The PDK used here is ASAP7 with modified .lib files: the timing, capacitance and power values were changed, while the .lef, .gds and wire RC files are unchanged. All results below are for the modified .lib, and differ from what the original PDK gives.

File: config.mk
export PLATFORM = asap7
export DESIGN_NAME = styler_cell_sequencer_flat
export DESIGN_NICKNAME = d
export VERILOG_FILES = /design/src/rtl/styler_pkg.sv /design/src/rtl/styler_cell_sequencer_if.sv /design/src/rtl/styler_cell_sequencer_phase_gen.sv /design/src/rtl/styler_cell_sequencer.sv /design/src/flat_wrapper.sv
export SDC_FILE = /design/constraint.sdc
export NUM_CORES = 1
export LEC_CHECK = 0
export BUFFER_PORTS_ARGS = -buffer_cell BUFx4_ASAP7_75t_R
export CORE_UTILIZATION = 30
export CORNER = WC
export CTS_CLUSTER_DIAMETER = 10
export DETAILED_ROUTE_END_ITERATION = 10
export PLACE_DENSITY = 0.62
export SETUP_SLACK_MARGIN = 40.0
export SKIP_CTS_REPAIR_TIMING = 1
export SYNTH_ARGS = -nofsm -noshare
export SYNTH_HDL_FRONTEND = slang
export SYNTH_HIERARCHICAL = 1
export SYNTH_MINIMUM_KEEP_SIZE = 0
export SYNTH_SLANG_ARGS = --single-unit
export WC_NLDM_LIB_FILES = /design/modified/asap7sc7p5t_AO_RVT_SS_nldm_211120.lib /design/modified/asap7sc7p5t_INVBUF_RVT_SS_nldm_220122.lib /design/modified/asap7sc7p5t_OA_RVT_SS_nldm_211120.lib /design/modified/asap7sc7p5t_SIMPLE_RVT_SS_nldm_211120.lib /design/modified/asap7sc7p5t_SEQ_RVT_SS_nldm_220123.lib
File: constraint.sdc
# times in ps, capacitances in fF
create_clock -name clk -period 430 [get_ports clk]
set_input_delay 107.5 -clock clk [delete_from_list [all_inputs] [get_ports clk]]
set_output_delay 107.5 -clock clk [all_outputs]
set_load 2 [all_outputs]
File: src/rtl/styler_pkg.sv
// Shared types and constants for the character-cell styler and its sequencer.
package styler_pkg;

  localparam int ATTR_W = 25;
  localparam int CTRL_W = 6;
  localparam int ROWS   = 16;
  localparam int ROW_W  = 4;
  localparam int DATA_W = 16;

  localparam int ATTR_BLINK  = 12;
  localparam int ATTR_HIDDEN = 15;

  // Bit positions inside the ctrl word {blinkEn,lineEn,cursorEn,cursorBlink,cursorTop,cursorBottom}
  localparam int CTRL_BLINK_EN      = 5;
  localparam int CTRL_LINE_EN       = 4;
  localparam int CTRL_CURSOR_EN     = 3;
  localparam int CTRL_CURSOR_BLINK  = 2;
  localparam int CTRL_CURSOR_TOP    = 1;
  localparam int CTRL_CURSOR_BOTTOM = 0;

  typedef enum logic [1:0] {
    IDLE  = 2'd0,
    FETCH = 2'd1,
    STYLE = 2'd2,
    OUT   = 2'd3
  } seq_state_t;

  function automatic logic is_last_row(input logic [ROW_W-1:0] row);
    return row == ROW_W'(ROWS - 1);
  endfunction

endpackage

File: src/rtl/styler_cell_sequencer_if.sv
// Bus bundle for the cell sequencer: cell request, font row fetch and styled-row stream.
interface styler_cell_sequencer_if
  import styler_pkg::*;
#(
  parameter int GLYPH_W = 8
);

  logic                 cell_valid;
  logic                 cell_ready;
  logic [GLYPH_W-1:0]   cell_glyph;
  logic [ATTR_W-1:0]    cell_attr;
  logic [CTRL_W-1:0]    cell_ctrl;

  logic                 font_req;
  logic [GLYPH_W+3:0]   font_addr;
  logic                 font_ack;
  logic [DATA_W-1:0]    font_data;

  logic                 row_valid;
  logic                 row_ready;
  logic [DATA_W-1:0]    row_data;
  logic [ROW_W-1:0]     row_index;
  logic                 row_last;

  // master: the environment feeding cells, serving font rows and sinking styled rows
  modport master (
    output cell_valid, cell_glyph, cell_attr, cell_ctrl,
    output font_ack, font_data,
    output row_ready,
    input  cell_ready, font_req, font_addr,
    input  row_valid, row_data, row_index, row_last
  );

  modport slave (
    input  cell_valid, cell_glyph, cell_attr, cell_ctrl,
    input  font_ack, font_data,
    input  row_ready,
    output cell_ready, font_req, font_addr,
    output row_valid, row_data, row_index, row_last
  );

endinterface

File: src/rtl/styler_cell_sequencer_phase_gen.sv
// Frame-rate phase generators: faint toggles every frame_tick, blink/cursor toggle every DIV ticks.
module styler_phase_gen #(
  parameter int BLINK_DIV  = 32,
  parameter int CURSOR_DIV = 16
) (
  input  logic clk,
  input  logic rst_n,
  input  logic frame_tick,
  output logic faint_phase,
  output logic blink_phase,
  output logic cursor_phase
);

  localparam int BLINK_W  = (BLINK_DIV  > 2) ? $clog2(BLINK_DIV)  : 1;
  localparam int CURSOR_W = (CURSOR_DIV > 2) ? $clog2(CURSOR_DIV) : 1;

  logic [BLINK_W-1:0]  blink_cnt;
  logic [CURSOR_W-1:0] cursor_cnt;

  // Counters advance only on frame_tick; a phase flips on the tick that wraps its counter.
  always_ff @(posedge clk or negedge rst_n) begin
    if (!rst_n) begin
      faint_phase  <= 1'b0;
      blink_phase  <= 1'b0;
      cursor_phase <= 1'b0;
      blink_cnt    <= '0;
      cursor_cnt   <= '0;
    end else if (frame_tick) begin
      faint_phase <= ~faint_phase;

      if (blink_cnt == BLINK_W'(BLINK_DIV - 1)) begin
        blink_cnt   <= '0;
        blink_phase <= ~blink_phase;
      end else begin
        blink_cnt <= blink_cnt + BLINK_W'(1);
      end

      if (cursor_cnt == CURSOR_W'(CURSOR_DIV - 1)) begin
        cursor_cnt   <= '0;
        cursor_phase <= ~cursor_phase;
      end else begin
        cursor_cnt <= cursor_cnt + CURSOR_W'(1);
      end
    end
  end

endmodule

File: src/rtl/styler_cell_sequencer.sv
// Walks one character cell through the external styler, 16 scanlines, one font fetch per row.
// Optional macro STYLER_SEQ_PHASE_LOCK_EN freezes the phase outputs for the duration of a cell.
module styler_cell_sequencer
  import styler_pkg::*;
#(
  parameter int GLYPH_W    = 8,
  parameter int BLINK_DIV  = 32,
  parameter int CURSOR_DIV = 16
) (
  input  logic                  clk,
  input  logic                  rst_n,
  input  logic                  frame_tick,
  styler_cell_sequencer_if.slave bus,
  output logic [ROW_W-1:0]      sty_scanline,
  output logic [DATA_W-1:0]     sty_bitmap,
  output logic [ATTR_W-1:0]     sty_attr,
  output logic [CTRL_W-1:0]     sty_ctrl,
  input  logic [ROW_W-1:0]      sty_scanline_out,
  input  logic [DATA_W-1:0]     sty_bitmap_out,
  output logic                  faint_phase,
  output logic                  blink_phase,
  output logic                  cursor_phase,
  output logic                  busy
);

  seq_state_t          state;
  seq_state_t          state_nxt;

  logic [GLYPH_W-1:0]  glyph_q;
  logic [ROW_W-1:0]    row_q;
  logic [DATA_W-1:0]   row_data_q;
  logic [ROW_W-1:0]    row_index_q;

  logic                accept;
  logic                fetch_done;
  logic                row_done;

  logic                gen_faint;
  logic                gen_blink;
  logic                gen_cursor;

  styler_phase_gen #(
    .BLINK_DIV  (BLINK_DIV),
    .CURSOR_DIV (CURSOR_DIV)
  ) u_phase_gen (
    .clk          (clk),
    .rst_n        (rst_n),
    .frame_tick   (frame_tick),
    .faint_phase  (gen_faint),
    .blink_phase  (gen_blink),
    .cursor_phase (gen_cursor)
  );

  always_ff @(posedge clk or negedge rst_n) begin
    if (!rst_n) begin
      state <= IDLE;
    end else begin
      state <= state_nxt;
    end
  end

  always_comb begin
    state_nxt  = state;
    accept     = 1'b0;
    fetch_done = 1'b0;
    row_done   = 1'b0;
    case (state)
      IDLE: begin
        if (bus.cell_valid) begin
          accept    = 1'b1;
          state_nxt = FETCH;
        end
      end
      FETCH: begin
        if (bus.font_ack) begin
          fetch_done = 1'b1;
          state_nxt  = STYLE;
        end
      end
      STYLE: begin
        state_nxt = OUT;
      end
      OUT: begin
        if (bus.row_ready) begin
          row_done  = 1'b1;
          state_nxt = is_last_row(row_q) ? IDLE : FETCH;
        end
      end
      default: begin
        state_nxt = IDLE;
      end
    endcase
  end

  // Cell context is latched once on accept; the styler sees it unchanged for all 16 rows.
  always_ff @(posedge clk or negedge rst_n) begin
    if (!rst_n) begin
      glyph_q     <= '0;
      sty_attr    <= '0;
      sty_ctrl    <= '0;
      row_q       <= '0;
      sty_bitmap  <= '0;
      row_data_q  <= '0;
      row_index_q <= '0;
    end else begin
      if (accept) begin
        glyph_q  <= bus.cell_glyph;
        sty_attr <= bus.cell_attr;
        sty_ctrl <= bus.cell_ctrl;
        row_q    <= '0;
      end
      if (fetch_done) begin
        sty_bitmap <= bus.font_data;
      end
      if (state == STYLE) begin
        row_data_q  <= sty_bitmap_out;
        row_index_q <= row_q;
      end
      if (row_done && !is_last_row(row_q)) begin
        row_q <= row_q + ROW_W'(1);
      end
    end
  end

  assign busy           = (state != IDLE);
  assign sty_scanline   = row_q;

  assign bus.cell_ready = (state == IDLE);
  assign bus.font_req   = (state == FETCH);
  assign bus.font_addr  = (state == FETCH) ? {glyph_q, sty_scanline_out} : '0;
  assign bus.row_valid  = (state == OUT);
  assign bus.row_data   = row_data_q;
  assign bus.row_index  = row_index_q;
  assign bus.row_last   = is_last_row(row_index_q);

`ifdef STYLER_SEQ_PHASE_LOCK_EN
  logic lock_faint;
  logic lock_blink;
  logic lock_cursor;

  // Snapshot taken on the accepting edge so every row of the cell uses the same phases.
  always_ff @(posedge clk or negedge rst_n) begin
    if (!rst_n) begin
      lock_faint  <= 1'b0;
      lock_blink  <= 1'b0;
      lock_cursor <= 1'b0;
    end else if (accept) begin
      lock_faint  <= gen_faint;
      lock_blink  <= gen_blink;
      lock_cursor <= gen_cursor;
    end
  end

  assign faint_phase  = busy ? lock_faint  : gen_faint;
  assign blink_phase  = busy ? lock_blink  : gen_blink;
  assign cursor_phase = busy ? lock_cursor : gen_cursor;
`else
  assign faint_phase  = gen_faint;
  assign blink_phase  = gen_blink;
  assign cursor_phase = gen_cursor;
`endif

endmodule

File: src/flat_wrapper.sv
// flat-port wrapper written by rule: the top's interface ports become plain ports
module styler_cell_sequencer_flat import styler_pkg::*;
#(
  parameter int GLYPH_W    = 8,
  parameter int BLINK_DIV  = 32,
  parameter int CURSOR_DIV = 16
)
  (clk, rst_n, frame_tick, sty_scanline, sty_bitmap, sty_attr, sty_ctrl, sty_scanline_out, sty_bitmap_out, faint_phase, blink_phase, cursor_phase, busy, bus_cell_valid, bus_cell_glyph, bus_cell_attr, bus_cell_ctrl, bus_font_ack, bus_font_data, bus_row_ready, bus_cell_ready, bus_font_req, bus_font_addr, bus_row_valid, bus_row_data, bus_row_index, bus_row_last);
  styler_cell_sequencer_if #(.GLYPH_W(GLYPH_W)) bus_i ();
  input  logic clk;
  input  logic rst_n;
  input  logic frame_tick;
  output logic [ROW_W-1:0] sty_scanline;
  output logic [DATA_W-1:0] sty_bitmap;
  output logic [ATTR_W-1:0] sty_attr;
  output logic [CTRL_W-1:0] sty_ctrl;
  input  logic [ROW_W-1:0] sty_scanline_out;
  input  logic [DATA_W-1:0] sty_bitmap_out;
  output logic faint_phase;
  output logic blink_phase;
  output logic cursor_phase;
  output logic busy;
  input wire logic [$bits(bus_i.cell_valid)-1:0] bus_cell_valid;
  input wire logic [$bits(bus_i.cell_glyph)-1:0] bus_cell_glyph;
  input wire logic [$bits(bus_i.cell_attr)-1:0] bus_cell_attr;
  input wire logic [$bits(bus_i.cell_ctrl)-1:0] bus_cell_ctrl;
  input wire logic [$bits(bus_i.font_ack)-1:0] bus_font_ack;
  input wire logic [$bits(bus_i.font_data)-1:0] bus_font_data;
  input wire logic [$bits(bus_i.row_ready)-1:0] bus_row_ready;
  output wire logic [$bits(bus_i.cell_ready)-1:0] bus_cell_ready;
  output wire logic [$bits(bus_i.font_req)-1:0] bus_font_req;
  output wire logic [$bits(bus_i.font_addr)-1:0] bus_font_addr;
  output wire logic [$bits(bus_i.row_valid)-1:0] bus_row_valid;
  output wire logic [$bits(bus_i.row_data)-1:0] bus_row_data;
  output wire logic [$bits(bus_i.row_index)-1:0] bus_row_index;
  output wire logic [$bits(bus_i.row_last)-1:0] bus_row_last;
  assign bus_i.cell_valid = bus_cell_valid;
  assign bus_i.cell_glyph = bus_cell_glyph;
  assign bus_i.cell_attr = bus_cell_attr;
  assign bus_i.cell_ctrl = bus_cell_ctrl;
  assign bus_i.font_ack = bus_font_ack;
  assign bus_i.font_data = bus_font_data;
  assign bus_i.row_ready = bus_row_ready;
  assign bus_cell_ready = bus_i.cell_ready;
  assign bus_font_req = bus_i.font_req;
  assign bus_font_addr = bus_i.font_addr;
  assign bus_row_valid = bus_i.row_valid;
  assign bus_row_data = bus_i.row_data;
  assign bus_row_index = bus_i.row_index;
  assign bus_row_last = bus_i.row_last;
  styler_cell_sequencer #(.GLYPH_W(GLYPH_W), .BLINK_DIV(BLINK_DIV), .CURSOR_DIV(CURSOR_DIV)) u_core (.clk(clk), .rst_n(rst_n), .frame_tick(frame_tick), .bus(bus_i), .sty_scanline(sty_scanline), .sty_bitmap(sty_bitmap), .sty_attr(sty_attr), .sty_ctrl(sty_ctrl), .sty_scanline_out(sty_scanline_out), .sty_bitmap_out(sty_bitmap_out), .faint_phase(faint_phase), .blink_phase(blink_phase), .cursor_phase(cursor_phase), .busy(busy));
endmodule
File: asap7_excerpts/config.mk
# From asap7/config.mk (excerpt)
# The design's config.mk overrides what is set with ?=.
export DONT_USE_CELLS          = *x1p*_ASAP7* *xp*_ASAP7*
export DONT_USE_CELLS          += SDF* ICG*
export MIN_ROUTING_LAYER       ?= M2
export MIN_CLK_ROUTING_LAYER   ?= M4
export MAX_ROUTING_LAYER       ?= M7
File: asap7_excerpts/tech.lef
# From asap7/lef/asap7_tech_1x_201209.lef (excerpt)
LAYER M1
  TYPE ROUTING ;
  DIRECTION VERTICAL ;
  PITCH 0.036 ;
  WIDTH 0.018 ;
END M1
LAYER M2
  TYPE ROUTING ;
  DIRECTION HORIZONTAL ;
  WIDTH 0.018 ;
  PITCH 0.045 0.036 ;
END M2
LAYER M3
  TYPE ROUTING ;
  DIRECTION VERTICAL ;
  PITCH 0.036 ;
  WIDTH 0.018 ;
END M3
LAYER M4
  TYPE ROUTING ;
  DIRECTION HORIZONTAL ;
  PITCH 0.048 ;
  WIDTH 0.024 ;
END M4
LAYER M5
  TYPE ROUTING ;
  DIRECTION VERTICAL ;
  PITCH 0.048 ;
  WIDTH 0.024 ;
END M5
LAYER M6
  TYPE ROUTING ;
  DIRECTION HORIZONTAL ;
  PITCH 0.064 ;
  WIDTH 0.032 ;
END M6
LAYER M7
  TYPE ROUTING ;
  DIRECTION VERTICAL ;
  PITCH 0.064 ;
  WIDTH 0.032 ;
  TYPE ROUTING ;
  DIRECTION VERTICAL ;
END M7
# From asap7/lef/asap7sc7p5t_28_R_1x_220121a.lef (excerpt)
SITE asap7sc7p5t
  CLASS CORE ;
  SIZE 0.054 BY 0.270 ;
END asap7sc7p5t
File: asap7_excerpts/setRC.tcl
# From asap7/setRC.tcl (excerpt)
# kohm/um and fF/um, for estimates until the routed wires are extracted.
set_layer_rc -layer M2 -resistance 4.62311E-02 -capacitance 1.84542E-01
set_layer_rc -layer M3 -resistance 3.63251E-02 -capacitance 1.53955E-01
set_layer_rc -layer M4 -resistance 2.03083E-02 -capacitance 1.89434E-01
set_layer_rc -layer M5 -resistance 1.93005E-02 -capacitance 1.71593E-01
set_layer_rc -layer M6 -resistance 1.18619E-02 -capacitance 1.76146E-01
set_layer_rc -layer M7 -resistance 1.25311E-02 -capacitance 1.47030E-01
set_wire_rc -signal -resistance 3.23151E-02 -capacitance 1.73323E-01
set_wire_rc -clock -resistance 5.13971E-02 -capacitance 1.44549E-01
File: asap7_excerpts/modified/cells.lib
/* Modified .lib (not the original ASAP7 values) */
/* An excerpt, not the whole library; the values are the modified ones that the flow read. Cells:
   for some kinds of gate, the type with the most total area after synthesis. It also covers part of
   the worst setup path after synthesis. Some of that path's arcs have their delay table, with only
   the index points near the path's slews and loads. Further tables are examples, with their first
   few index points only. Units and nominal conditions, the same in each file, are given once.
   Everything else is left out. */
/* /design/modified/asap7sc7p5t_AO_RVT_SS_nldm_211120.lib (modified) */
library (asap7sc7p5t_AO_RVT_SS_nldm_211120) {
  delay_model : table_lookup;
  capacitive_load_unit (1,ff);
  leakage_power_unit : "1pW";
  time_unit : "1ps";
  voltage_unit : "1V";
  nom_voltage : 0.63;
  lu_table_template (delay_template_7x7_x1) {
    variable_1 : input_net_transition;
    variable_2 : total_output_net_capacitance;
  }
  power_lut_template (power_template_7x7_x1) {
    variable_1 : input_transition_time;
    variable_2 : total_output_net_capacitance;
  }
  cell (AO21x1_ASAP7_75t_R) {
    area : 0.08748;
    leakage_power () {
      value : 1148.81;
    }
    pin (Y) {
      direction : output;
      function : "(A1 * A2) + (B)";
      max_capacitance : 46.08;
      timing () {
        related_pin : "A1";
        timing_sense : positive_unate;
        timing_type : combinational;
        cell_rise (delay_template_7x7_x1) {
          index_1 ("5, 10, 20");
          index_2 ("0.72, 1.44");
          values ( \
            "16.1901, 19.6352", \
            "17.0186, 20.4657", \
            "18.621, 22.0457" \
          );
        }
      }
      internal_power () {
        related_pin : "B";
        when : "(!A1 * !A2)";
        rise_power (power_template_7x7_x1) {
          index_1 ("5, 10");
          index_2 ("0.72, 1.44, 2.88");
          values ( \
            "0.0957782, 0.0989202, 0.101321", \
            "0.0930038, 0.0962674, 0.0988955" \
          );
        }
      }
    }
    pin (A1) {
      direction : input;
      capacitance : 0.643132;
      rise_capacitance : 0.643132;
      fall_capacitance : 0.633825;
    }
    pin (A2) {
      direction : input;
      capacitance : 0.660315;
      rise_capacitance : 0.660017;
      fall_capacitance : 0.660315;
    }
    pin (B) {
      direction : input;
      capacitance : 0.661426;
      rise_capacitance : 0.656676;
      fall_capacitance : 0.661426;
    }
  }
}
/* /design/modified/asap7sc7p5t_INVBUF_RVT_SS_nldm_220122.lib (modified) */
library (asap7sc7p5t_INVBUF_RVT_SS_nldm_211120) {
  lu_table_template (delay_template_7x7_x1) {
    variable_1 : input_net_transition;
    variable_2 : total_output_net_capacitance;
  }
  cell (BUFx3_ASAP7_75t_R) {
    area : 0.08748;
    pin (Y) {
      direction : output;
      function : "A";
      max_capacitance : 92.16;
      timing () {
        related_pin : "A";
        timing_sense : positive_unate;
        timing_type : combinational;
        cell_rise (delay_template_7x7_x1) {
          index_1 ("40, 80, 160");
          index_2 ("5.76, 11.52");
          values ( \
            "40.3042, 51.8062", \
            "49.4348, 61.0248", \
            "62.2619, 73.8022" \
          );
        }
      }
    }
    pin (A) {
      direction : input;
      capacitance : 0.68174;
      rise_capacitance : 0.681681;
      fall_capacitance : 0.68174;
    }
  }
  cell (BUFx6f_ASAP7_75t_R) {
    area : 0.1458;
    leakage_power () {
      value : 7128.71;
    }
    pin (Y) {
      direction : output;
      function : "A";
      max_capacitance : 184.32;
    }
    pin (A) {
      direction : input;
      capacitance : 1.29832;
      rise_capacitance : 1.29832;
      fall_capacitance : 1.2969;
    }
  }
  cell (INVx1_ASAP7_75t_R) {
    area : 0.04374;
    leakage_power () {
      value : 700.086;
    }
    pin (Y) {
      direction : output;
      function : "!A";
      max_capacitance : 46.08;
    }
    pin (A) {
      direction : input;
      capacitance : 0.596129;
      rise_capacitance : 0.596129;
      fall_capacitance : 0.595455;
    }
  }
  cell (INVx2_ASAP7_75t_R) {
    area : 0.05832;
    pin (Y) {
      direction : output;
      function : "!A";
      max_capacitance : 92.16;
      timing () {
        related_pin : "A";
        timing_sense : negative_unate;
        timing_type : combinational;
        cell_rise (delay_template_7x7_x1) {
          index_1 ("40, 80, 160");
          index_2 ("1.44, 2.88, 5.76");
          values ( \
            "19.6769, 26.8242, 37.2494", \
            "25.9944, 35.8963, 50.5763", \
            "34.0259, 47.5026, 67.9332" \
          );
        }
      }
    }
    pin (A) {
      direction : input;
      capacitance : 1.14264;
      rise_capacitance : 1.14264;
      fall_capacitance : 1.14088;
    }
  }
}
/* /design/modified/asap7sc7p5t_OA_RVT_SS_nldm_211120.lib (modified) */
library (asap7sc7p5t_OA_RVT_SS_nldm_211120) {
  lu_table_template (delay_template_7x7_x1) {
    variable_1 : input_net_transition;
    variable_2 : total_output_net_capacitance;
  }
  cell (OA21x2_ASAP7_75t_R) {
    area : 0.10206;
    leakage_power () {
      value : 3144.56;
    }
    pin (Y) {
      direction : output;
      function : "(A1 * B) + (A2 * B)";
      max_capacitance : 92.16;
      timing () {
        related_pin : "A1";
        timing_sense : positive_unate;
        timing_type : combinational;
        cell_rise (delay_template_7x7_x1) {
          index_1 ("5, 10, 20");
          index_2 ("1.44, 2.88");
          values ( \
            "24.1578, 28.7996", \
            "25.3827, 30.0309", \
            "28.1446, 32.7706" \
          );
        }
      }
    }
    pin (A1) {
      direction : input;
      capacitance : 0.471965;
      rise_capacitance : 0.467665;
      fall_capacitance : 0.471965;
    }
    pin (A2) {
      direction : input;
      capacitance : 0.49949;
      rise_capacitance : 0.49949;
      fall_capacitance : 0.498773;
    }
    pin (B) {
      direction : input;
      capacitance : 0.489079;
      rise_capacitance : 0.489079;
      fall_capacitance : 0.483503;
    }
  }
}
/* /design/modified/asap7sc7p5t_SIMPLE_RVT_SS_nldm_211120.lib (modified) */
library (asap7sc7p5t_SIMPLE_RVT_SS_nldm_211120) {
  lu_table_template (delay_template_7x7_x1) {
    variable_1 : input_net_transition;
    variable_2 : total_output_net_capacitance;
  }
  power_lut_template (power_template_7x7_x1) {
    variable_1 : input_transition_time;
    variable_2 : total_output_net_capacitance;
  }
  cell (AND3x1_ASAP7_75t_R) {
    area : 0.08748;
    leakage_power () {
      value : 1206.24;
    }
    pin (Y) {
      direction : output;
      function : "(A * B * C)";
      max_capacitance : 46.08;
      timing () {
        related_pin : "A";
        timing_sense : positive_unate;
        timing_type : combinational;
        cell_rise (delay_template_7x7_x1) {
          index_1 ("5, 10, 20");
          index_2 ("0.72, 1.44");
          values ( \
            "26.214, 30.9827", \
            "27.2035, 31.9441", \
            "29.4717, 34.2262" \
          );
        }
      }
    }
    pin (A) {
      direction : input;
      capacitance : 0.702295;
      rise_capacitance : 0.700219;
      fall_capacitance : 0.702295;
    }
    pin (B) {
      direction : input;
      capacitance : 0.65425;
      rise_capacitance : 0.65425;
      fall_capacitance : 0.64254;
    }
    pin (C) {
      direction : input;
      capacitance : 0.653239;
      rise_capacitance : 0.653239;
      fall_capacitance : 0.639265;
    }
  }
  cell (NAND2x1_ASAP7_75t_R) {
    area : 0.08748;
    leakage_power () {
      value : 1060.7;
    }
    pin (Y) {
      direction : output;
      function : "(!A) + (!B)";
      max_capacitance : 46.08;
    }
    pin (A) {
      direction : input;
      capacitance : 0.961895;
      rise_capacitance : 0.961895;
      fall_capacitance : 0.928117;
    }
    pin (B) {
      direction : input;
      capacitance : 0.961422;
      rise_capacitance : 0.961326;
      fall_capacitance : 0.961422;
    }
  }
  cell (NAND2x2_ASAP7_75t_R) {
    area : 0.1458;
    pin (Y) {
      direction : output;
      function : "(!A) + (!B)";
      max_capacitance : 92.16;
      timing () {
        related_pin : "B";
        timing_sense : negative_unate;
        timing_type : combinational;
        cell_fall (delay_template_7x7_x1) {
          index_1 ("20, 40");
          index_2 ("5.76, 11.52, 23.04");
          values ( \
            "17.9261, 27.3905, 46.3985", \
            "23.0576, 32.7223, 51.5144" \
          );
        }
      }
    }
    pin (A) {
      direction : input;
      capacitance : 1.86287;
      rise_capacitance : 1.86287;
      fall_capacitance : 1.79954;
    }
    pin (B) {
      direction : input;
      capacitance : 1.98739;
      rise_capacitance : 1.98739;
      fall_capacitance : 1.98499;
    }
  }
  cell (NOR2x1_ASAP7_75t_R) {
    area : 0.08748;
    leakage_power () {
      value : 1541.88;
    }
    pin (Y) {
      direction : output;
      function : "(!A * !B)";
      max_capacitance : 46.08;
      timing () {
        related_pin : "A";
        timing_sense : negative_unate;
        timing_type : combinational;
        cell_rise (delay_template_7x7_x1) {
          index_1 ("5, 10, 20");
          index_2 ("0.72, 1.44");
          values ( \
            "10.7374, 14.318", \
            "11.9941, 15.6013", \
            "14.1697, 17.8038" \
          );
        }
      }
      internal_power () {
        related_pin : "B";
        rise_power (power_template_7x7_x1) {
          index_1 ("5, 10, 20");
          index_2 ("0.72, 1.44");
          values ( \
            "0.248898, 0.25252", \
            "0.242224, 0.246569", \
            "0.236841, 0.240375" \
          );
        }
      }
    }
    pin (A) {
      direction : input;
      capacitance : 1.09064;
      rise_capacitance : 1.05919;
      fall_capacitance : 1.09064;
    }
    pin (B) {
      direction : input;
      capacitance : 1.10856;
      rise_capacitance : 1.10856;
      fall_capacitance : 1.10656;
    }
  }
  cell (OR3x1_ASAP7_75t_R) {
    area : 0.08748;
    leakage_power () {
      value : 1009.46;
    }
    pin (Y) {
      direction : output;
      function : "(A) + (B) + (C)";
      max_capacitance : 46.08;
      timing () {
        related_pin : "A";
        timing_sense : positive_unate;
        timing_type : combinational;
        cell_rise (delay_template_7x7_x1) {
          index_1 ("5, 10, 20");
          index_2 ("0.72, 1.44");
          values ( \
            "14.6306, 18.3371", \
            "15.957, 19.6816", \
            "18.6021, 22.307" \
          );
        }
      }
    }
    pin (A) {
      direction : input;
      capacitance : 0.686474;
      rise_capacitance : 0.686474;
      fall_capacitance : 0.685549;
    }
    pin (B) {
      direction : input;
      capacitance : 0.638629;
      rise_capacitance : 0.630386;
      fall_capacitance : 0.638629;
    }
    pin (C) {
      direction : input;
      capacitance : 0.63928;
      rise_capacitance : 0.628112;
      fall_capacitance : 0.63928;
    }
  }
  cell (TIEHIx1_ASAP7_75t_R) {
    area : 0.04374;
    leakage_power () {
      value : 0.86896;
    }
    pin (H) {
      direction : output;
      function : "1";
    }
  }
  cell (XNOR2x2_ASAP7_75t_R) {
    area : 0.16038;
    leakage_power () {
      value : 2394.37;
    }
    pin (Y) {
      direction : output;
      function : "(A * B) + (!A * !B)";
      max_capacitance : 92.16;
      timing () {
        related_pin : "A";
        timing_sense : positive_unate;
        timing_type : combinational;
        when : "B";
        cell_rise (delay_template_7x7_x1) {
          index_1 ("5, 10");
          index_2 ("1.44, 2.88");
          values ( \
            "38.0266, 45.0444", \
            "39.6047, 46.625" \
          );
        }
      }
    }
    pin (A) {
      direction : input;
      capacitance : 0.983388;
      rise_capacitance : 0.982501;
      fall_capacitance : 0.983388;
    }
    pin (B) {
      direction : input;
      capacitance : 0.936082;
      rise_capacitance : 0.936082;
      fall_capacitance : 0.843276;
    }
  }
}
/* /design/modified/asap7sc7p5t_SEQ_RVT_SS_nldm_220123.lib (modified) */
library (asap7sc7p5t_SEQ_RVT_SS_nldm_220123) {
  lu_table_template (delay_template_7x7) {
    variable_1 : input_net_transition;
    variable_2 : total_output_net_capacitance;
  }
  power_lut_template (passive_power_template_7x1) {
    variable_1 : input_transition_time;
  }
  cell (DFFASRHQNx1_ASAP7_75t_R) {
    area : 0.37908;
    leakage_power () {
      value : 3884.26;
    }
    pin (QN) {
      direction : output;
      function : "IQN";
      max_capacitance : 46.08;
      timing () {
        related_pin : "CLK";
        timing_sense : non_unate;
        timing_type : rising_edge;
        cell_fall (delay_template_7x7) {
          index_1 ("5, 10");
          index_2 ("2.88, 5.76");
          values ( \
            "96.6214, 115.733", \
            "98.3475, 117.446" \
          );
        }
      }
    }
    pin (CLK) {
      direction : input;
      capacitance : 0.494739;
      rise_capacitance : 0.494739;
      fall_capacitance : 0.494071;
      internal_power () {
        when : "(!D * !RESETN * !SETN * !QN)";
        rise_power (passive_power_template_7x1) {
          index_1 ("5, 10, 20");
          values ( \
            "0.295053, 0.292867, 0.289406" \
          );
        }
      }
    }
    pin (D) {
      direction : input;
      capacitance : 0.601705;
      rise_capacitance : 0.601705;
      fall_capacitance : 0.59473;
    }
    pin (RESETN) {
      direction : input;
      capacitance : 0.802588;
      rise_capacitance : 0.802588;
      fall_capacitance : 0.799215;
    }
    pin (SETN) {
      direction : input;
      capacitance : 1.17011;
      rise_capacitance : 1.17011;
      fall_capacitance : 1.16953;
    }
    ff (IQN,IQNN) {
      clear : "!SETN";
      clocked_on : "CLK";
      next_state : "!D";
      preset : "!RESETN";
    }
  }
}
# results with the modified .lib
# Yosys cells after proc, flatten, opt, wreduce, memory -nomap -nowiden
# Cells that the tools add are included.
[word_totals] romBits=0 memories=0 mem_bits_rw=0 latchBits=0 reg_bits=93
[classes] n_shift=0 mul=0 n_eq_ne=10 magnitude_cmp=0 div_mod_pow=0 addsub=3 n_reduce_logical=8 bitwise_logic=3 muxes=16
[op_table] cell="$eq A4 B4 Y1 const B" n=3
[op_table] cell="$mux W12" n=1
[op_table] cell="$mux W4" n=3
[op_table] cell="$add A4 B1 Y4 const B" n=2
[op_table] cell="$pmux W2 S4" n=1
[op_table] cell="$mux W1" n=7
[op_table] cell="$mux W2" n=3
[op_table] cell="$ne A2 B2 Y1 const B" n=3
[op_table] cell="$add A5 B1 Y5 const B" n=1
[op_table] cell="$eq A5 B5 Y1 const B" n=1
[op_table] cell="$mux W5" n=1
[op_table] cell="$eq A2 B2 Y1 const B" n=2
[op_table] cell="$reduce_and A2 Y1" n=2
[op_table] cell="$reduce_bool A2 Y1" n=2
[op_table] cell="$not A1 Y1" n=3
[op_table] cell="$reduce_and A3 Y1" n=1
[op_table] cell="$eq A2 B1 Y1 const B" n=1
[op_table] cell="$logic_not A2 Y1" n=1
[op_table] cell="$logic_and A1 B1 Y1" n=1
[op_table] cell="$logic_not A1 Y1" n=1

# Longest topological paths before layout
[depth] word_depth=4 mapped_depth=6 ltp_nobuf=4

# Hierarchy
# Netlist, hierarchy kept.
[modules_own_cells] module="styler_cell_sequencer" area_per_inst_um2=53.261 instances=1 seq_area_each_um2=30.705 cells_per_inst=363
[modules_own_cells] module="styler_phase_gen" area_per_inst_um2=7.654 instances=1 seq_area_each_um2=4.549 cells_per_inst=39

# Worst setup path after synthesis
# Ideal clock, no wire load.
[synth_path] path_kind="reg2out" from="register u_core.state[0]" to="output port bus_font_req" t_required_ps=322.5 slack_ps=64.7 path_buffers=1 stages_incl_launch_ff=5 arrival_ps=257.8 path_cell_list="DFFASRHQNx1 INVx2 BUFx3 NAND2x2 INVx1"
[synth_via] elab_chain_cells=1
[synth_rtl] element="from (decl)" line_no="styler_cell_sequencer.sv:26" rtl="seq_state_t state;"
[synth_rtl] element="from (signal assigned)" line_no="styler_cell_sequencer.sv:58" rtl="state <= state_nxt;"
[synth_rtl] element="$eq A2 B1 Y1" line_no="styler_cell_sequencer.sv:129" rtl="assign bus.font_req = (state == FETCH);"
[synth_rtl] element="to (decl)" line_no="flat_wrapper.sv:31" rtl="output wire logic [$bits(bus_i.font_req)-1:0] bus_font_req;"
# Every way passes these cells.

# Final worst setup path
[layout_path] from="register u_core.state[1]" to="output port bus_font_addr[8]"
[layout_via] elab_chain_cells=2
[layout_rtl] element="$eq A2 B1 Y1" line_no="styler_cell_sequencer.sv:130" rtl="assign bus.font_addr = (state == FETCH) ? {glyph_q, sty_scanline_out} : '0;"
[layout_rtl] element="$mux W12" line_no="styler_cell_sequencer.sv:130"
[layout_rtl] element="to (decl)" line_no="flat_wrapper.sv:32" rtl="output wire logic [$bits(bus_i.font_addr)-1:0] bus_font_addr;"
# Every way passes these cells.

# Use of the excerpt's cells after synthesis
[synth_cells_by_type] cell_type="DFFASRHQNx1" n=93 area_um2=35.254
[synth_cells_by_type] cell_type="NOR2x1" n=80 area_um2=6.998
[synth_cells_by_type] cell_type="AO21x1" n=72 area_um2=6.299
[synth_cells_by_type] cell_type="INVx1" n=79 area_um2=3.455
[synth_cells_by_type] cell_type="BUFx6f" n=6 area_um2=0.875
[synth_cells_by_type] cell_type="XNOR2x2" n=5 area_um2=0.802
[synth_cells_by_type] cell_type="OR3x1" n=9 area_um2=0.787
[synth_cells_by_type] cell_type="BUFx3" n=8 area_um2=0.700
[synth_cells_by_type] cell_type="AND3x1" n=6 area_um2=0.525
[synth_cells_by_type] cell_type="OA21x2" n=5 area_um2=0.510
[synth_cells_by_type] cell_type="NAND2x1" n=3 area_um2=0.262
[synth_cells_by_type] cell_type="NAND2x2" n=1 area_um2=0.146
[synth_cells_by_type] cell_type="TIEHIx1" n=2 area_um2=0.087
[synth_cells_by_type] cell_type="INVx2" n=1 area_um2=0.058
[synth_cells_by_type] cell_type="other types (16)" n=32 area_um2=4.155
[synth_cells_by_type] cell_type="total" n=402 area_um2=60.915

# Cell delays on the worst setup path before layout
# Ideal clock, no wire load.
[synth_path_start] path_kind="reg2out" launch_clk_at_ps=0.0
[synth_arcs] cell_type="DFFASRHQNx1" pins="CLK->QN" edges="rise->fall" input_slew_ps=0.0 load_cap_fF=5.66 arc_delay_ps=113.4 t_out_ps=113.4
[synth_arcs] cell_type="INVx2" pins="A->Y" edges="fall->rise" input_slew_ps=80.1 load_cap_fF=3.43 arc_delay_ps=38.7 t_out_ps=152.1
[synth_arcs] cell_type="BUFx3" pins="A->Y" edges="rise->rise" input_slew_ps=46.9 load_cap_fF=7.59 arc_delay_ps=45.5 t_out_ps=197.6
[synth_arcs] cell_type="NAND2x2" pins="B->Y" edges="rise->fall" input_slew_ps=38.6 load_cap_fF=9.45 arc_delay_ps=28.9 t_out_ps=226.5
[synth_arcs] cell_type="INVx1" pins="A->Y" edges="fall->rise" input_slew_ps=39.0 load_cap_fF=2.00 arc_delay_ps=31.3 t_out_ps=257.8
[synth_capture] arrival_ps=257.8 t_required_ps=322.5 slack_ps=64.7

# results with the modified .lib
==> metrics <==
commonest cells after routing, fill and taps aside=161 x BUFx4, 93 x DFFASRHQNx1, 93 x TIEHIx1; core area=about 200 um2; H-tree Lvls=3; largest net degree at the start of global routing=~60; CP max stage delay=around 120 ps; drt initial violations=83; DP HPWL=approximately 1000 um; Net Switching=between 0.4 and 0.5 mW; status=completed; Setup crit start kind=flip-flop; Max Root-Sink Buffers=2; fin crit share=between 90% and 100%; I/O Pins=between 150 and 200; CTS tree=done; Post-Route Setup TNS=0 ps; number of synthesized register bits=93; Initial Util=slightly above 30%; Avg Vias per Cell=between 5 and 6; Die Width=between 15 and 20 um; max layer used=M5; worst relative slew slack=a little under three fifths; vias=4385; clock power share=between 10% and 20%; # DRC=0; area grow syn2layout=45.7%; TritonCTS Buffers=9; Yosys warning total=34; Cells after Synth=~400; Async S/R FF share, synth=between 90% and 100%; Worst Hold Class=in -> async; Final Util=between 40% and 50%; Int Power=approximately 0.95 mW; Comb pwr share=between 40% and 50%; GP Congestion=approximately 0.55; Cell Chain, Critical Path=BUFx3 -> NAND2x2 -> NOR2x1 -> BUFx6f; largest family of logic cells by synthesized area=simple AND/OR/NAND/NOR gates; DIE HEIGHT=between 15 and 20 um; Simple-Gate Fraction of Synth Area=roughly 17%; clk slew on worst S/H paths=approximately 42 ps; ratio of cells with drive above 1 in the final layout=between 30% and 40%; placed cell count=between 700 and 800; # setup viols final=0; Final WS setup=between 7 and 8 ps; Reg-to-Reg End=u_core/sty_scanline[2]; Main synth FF type=DFFASRHQNx1; clock latency on the worst-skew pair=roughly 90 ps; Critical Path AT=between 300 and 400 ps; share of Yosys cell area claimed by the top area cell type=57.9%; register area share after synthesis=between 50% and 60%; clock period minus worst slack=422 ps; Final Max Slew Viols=0; fmax=about 2.4 GHz; syn avg cell area=between 0.15 and 0.2 um2; Crit. End Element=output port; M3 WL=between 600 and 700 um; Routed Antenna Nets=0; Reg2Reg Depth=6; die area=~260 um2; # diodes=0; IO buf count=~170; Sw Ratio=between 30% and 40%; xor/xnor share of the synthesized area=approximately 3.2%; RSZ-0062 raised after global routing=true; WL M2=494 um; grt ovf=0; FF-to-FF setup slack=approximately 49 ps; Place WS=57.8 ps; CTS sink cnt=93; root buffer cell=BUFx4; M4 routed WL=roughly 150 um; Adder-Cell Fraction of Synth Area=0%; Setup Skew=between 6 and 7 ps; Slew @ Worst Pin=about 140 ps; Cell variety after synth=30; compound-gate portion of the synthesized area=roughly an eighth; nets@finish=approximately 760; # Max-Cap Violations=0; first-pass GRT wire length=2080 um; worst path bufs/invs=2; Synth area leaders=DFFASRHQNx1 58%, NOR2x1 11%, AO21x1 10%, INVx1 5.7%, BUFx6f 1.4%; gr usage total=6.15%; # rows=52; critical path peak fanout=4; Yosys top cell by area=DFFASRHQNx1; WP data required=between 300 and 400 ps; Reg power frac=just over 40%; total iterations of the first detailed-routing run=3; fin cells=~800; Mapped Area=between 60 and 70 um2; WL final=roughly 1400 um; vias in the first global route=between 4000 and 5000; Leakage=994 nW; crit path kind=reg -> out; reg2reg start=u_core/state[1]; family with the most delay on the worst path=flip-flops; VDD IR max=3.31 mV; pwr dens=~16000 nW/um2; commonest non-fill, non-tap cell in the layout=BUFx4; Max stage delay cell, worst path=DFFASRHQNx1; DR WL/cell=between 1.5 and 2 um; final hold vios=0
worst max-delay path by stage:
| stage | startpoint | endpoint | slack, ps | cells past startpoint |
|---|---|---|---|---|
| after floorplan | u_core/state[0] | bus_font_req | 65 | 4 |
| after global placement | u_core/state[1] | u_core/sty_ctrl[3] | 65 | 4 |
| after detailed placement | u_core/state[1] | u_core/glyph_q[4] | 58 | 4 |
| after CTS | u_core/state[1] | bus_cell_ready | -40 | 4 |
| after global routing | u_core/state[0] | bus_font_addr[9] | -11 | 4 |
| final | u_core/state[1] | bus_font_addr[8] | 8 | 4 |
cell usage after synthesis (2+ instances only):
cell / count
XOR2x2: 5
AO21x1: 72
AND3x1: 6
DFFASRHQNx1: 93
BUFx3: 8
OR3x1: 9
BUFx2: 2
AND2x2: 2
INVx1: 79
OAI22x1: 2
BUFx6f: 6
OR2x2: 2
NOR2x1: 80
AOI21x1: 2
XNOR2x1: 2
TIEHIx1: 2
XNOR2x2: 5
NAND2x1: 3
OR5x1: 3
OR4x1: 3
OAI21x1: 3
OA21x2: 5
worst reg2reg max path: stages, from the launching register on:
cell and delay [ps]:
DFFASRHQNx1 116, BUFx6f 45, BUFx2 41, AND3x1 30
BUFx3 57, AO21x1 43, OAI22x1 20
power groups by stage:
stage	combinational, mW	sequential [mW]	clock [mW]
5_1_grt	0.693	0.582	0.163
4_1_cts	0.620	0.575	0.157
2_1_floorplan	0.406	0.574	0
3_5_place_dp	0.619	0.584	0
6_report	0.664	0.574	0.153
3_3_place_gp	0.614	0.582	0
sequential cells by signal (all words and copies together) (netlist names):
signal and flops:
u_core/sty_ctrl 6, u_core/sty_attr 25, u_core/u_phase_gen/blink_phase 1, u_core/u_phase_gen/cursor_cnt 4, u_core/glyph_q 8, u_core/u_phase_gen/blink_cnt 5, u_core/bus.row_data 16, u_core/u_phase_gen/cursor_phase 1
u_core/sty_scanline 4, u_core/sty_bitmap 16, u_core/u_phase_gen/faint_phase 1, u_core/state 2, u_core/bus.row_index 4
stage by stage:
| step | power, mW | instance area (um2) | hold WS [ps] |
|---|---|---|---|
| finish | 1.39 | 88.8 | 36.6 |
| global placement | 1.20 | 84.0 | 81.8 |
| detailed placement | 1.20 | 84.0 | 84.7 |
| floorplan | 0.980 | 64.9 | 76.4 |
| CTS | 1.35 | 86.1 | 35.6 |
| global route | 1.44 | 88.8 | 30.9 |
final cells by class:
type                       count  area, um2
clock buffer                  14       2.00
clock inverter                 2      0.190
fill                         997        111
inverter                      81       3.69
multi-input combinational    209       20.1
sequential                    93       35.3
tap                          104       3.03
tie                           93       4.07
timing repair buffer         194       20.3
timing repair inverter         1     0.0583
metal layers:
layer / GRT usage, % / up-vias
M3: 11.7 / 263
M2: 12.9 / 2323
M1: - / 1691
M7: 0 / -
M6: 0 / 0
M4: 3.02 / 108
M5: 2.72 / 0
cells by family after synthesis:
family	count (synthesis)
compound gates	85
xor+xnor	12
other cells	2
simple gates	111
flops	93
buf+inv	99
Power figures use the tool's default switching activity.
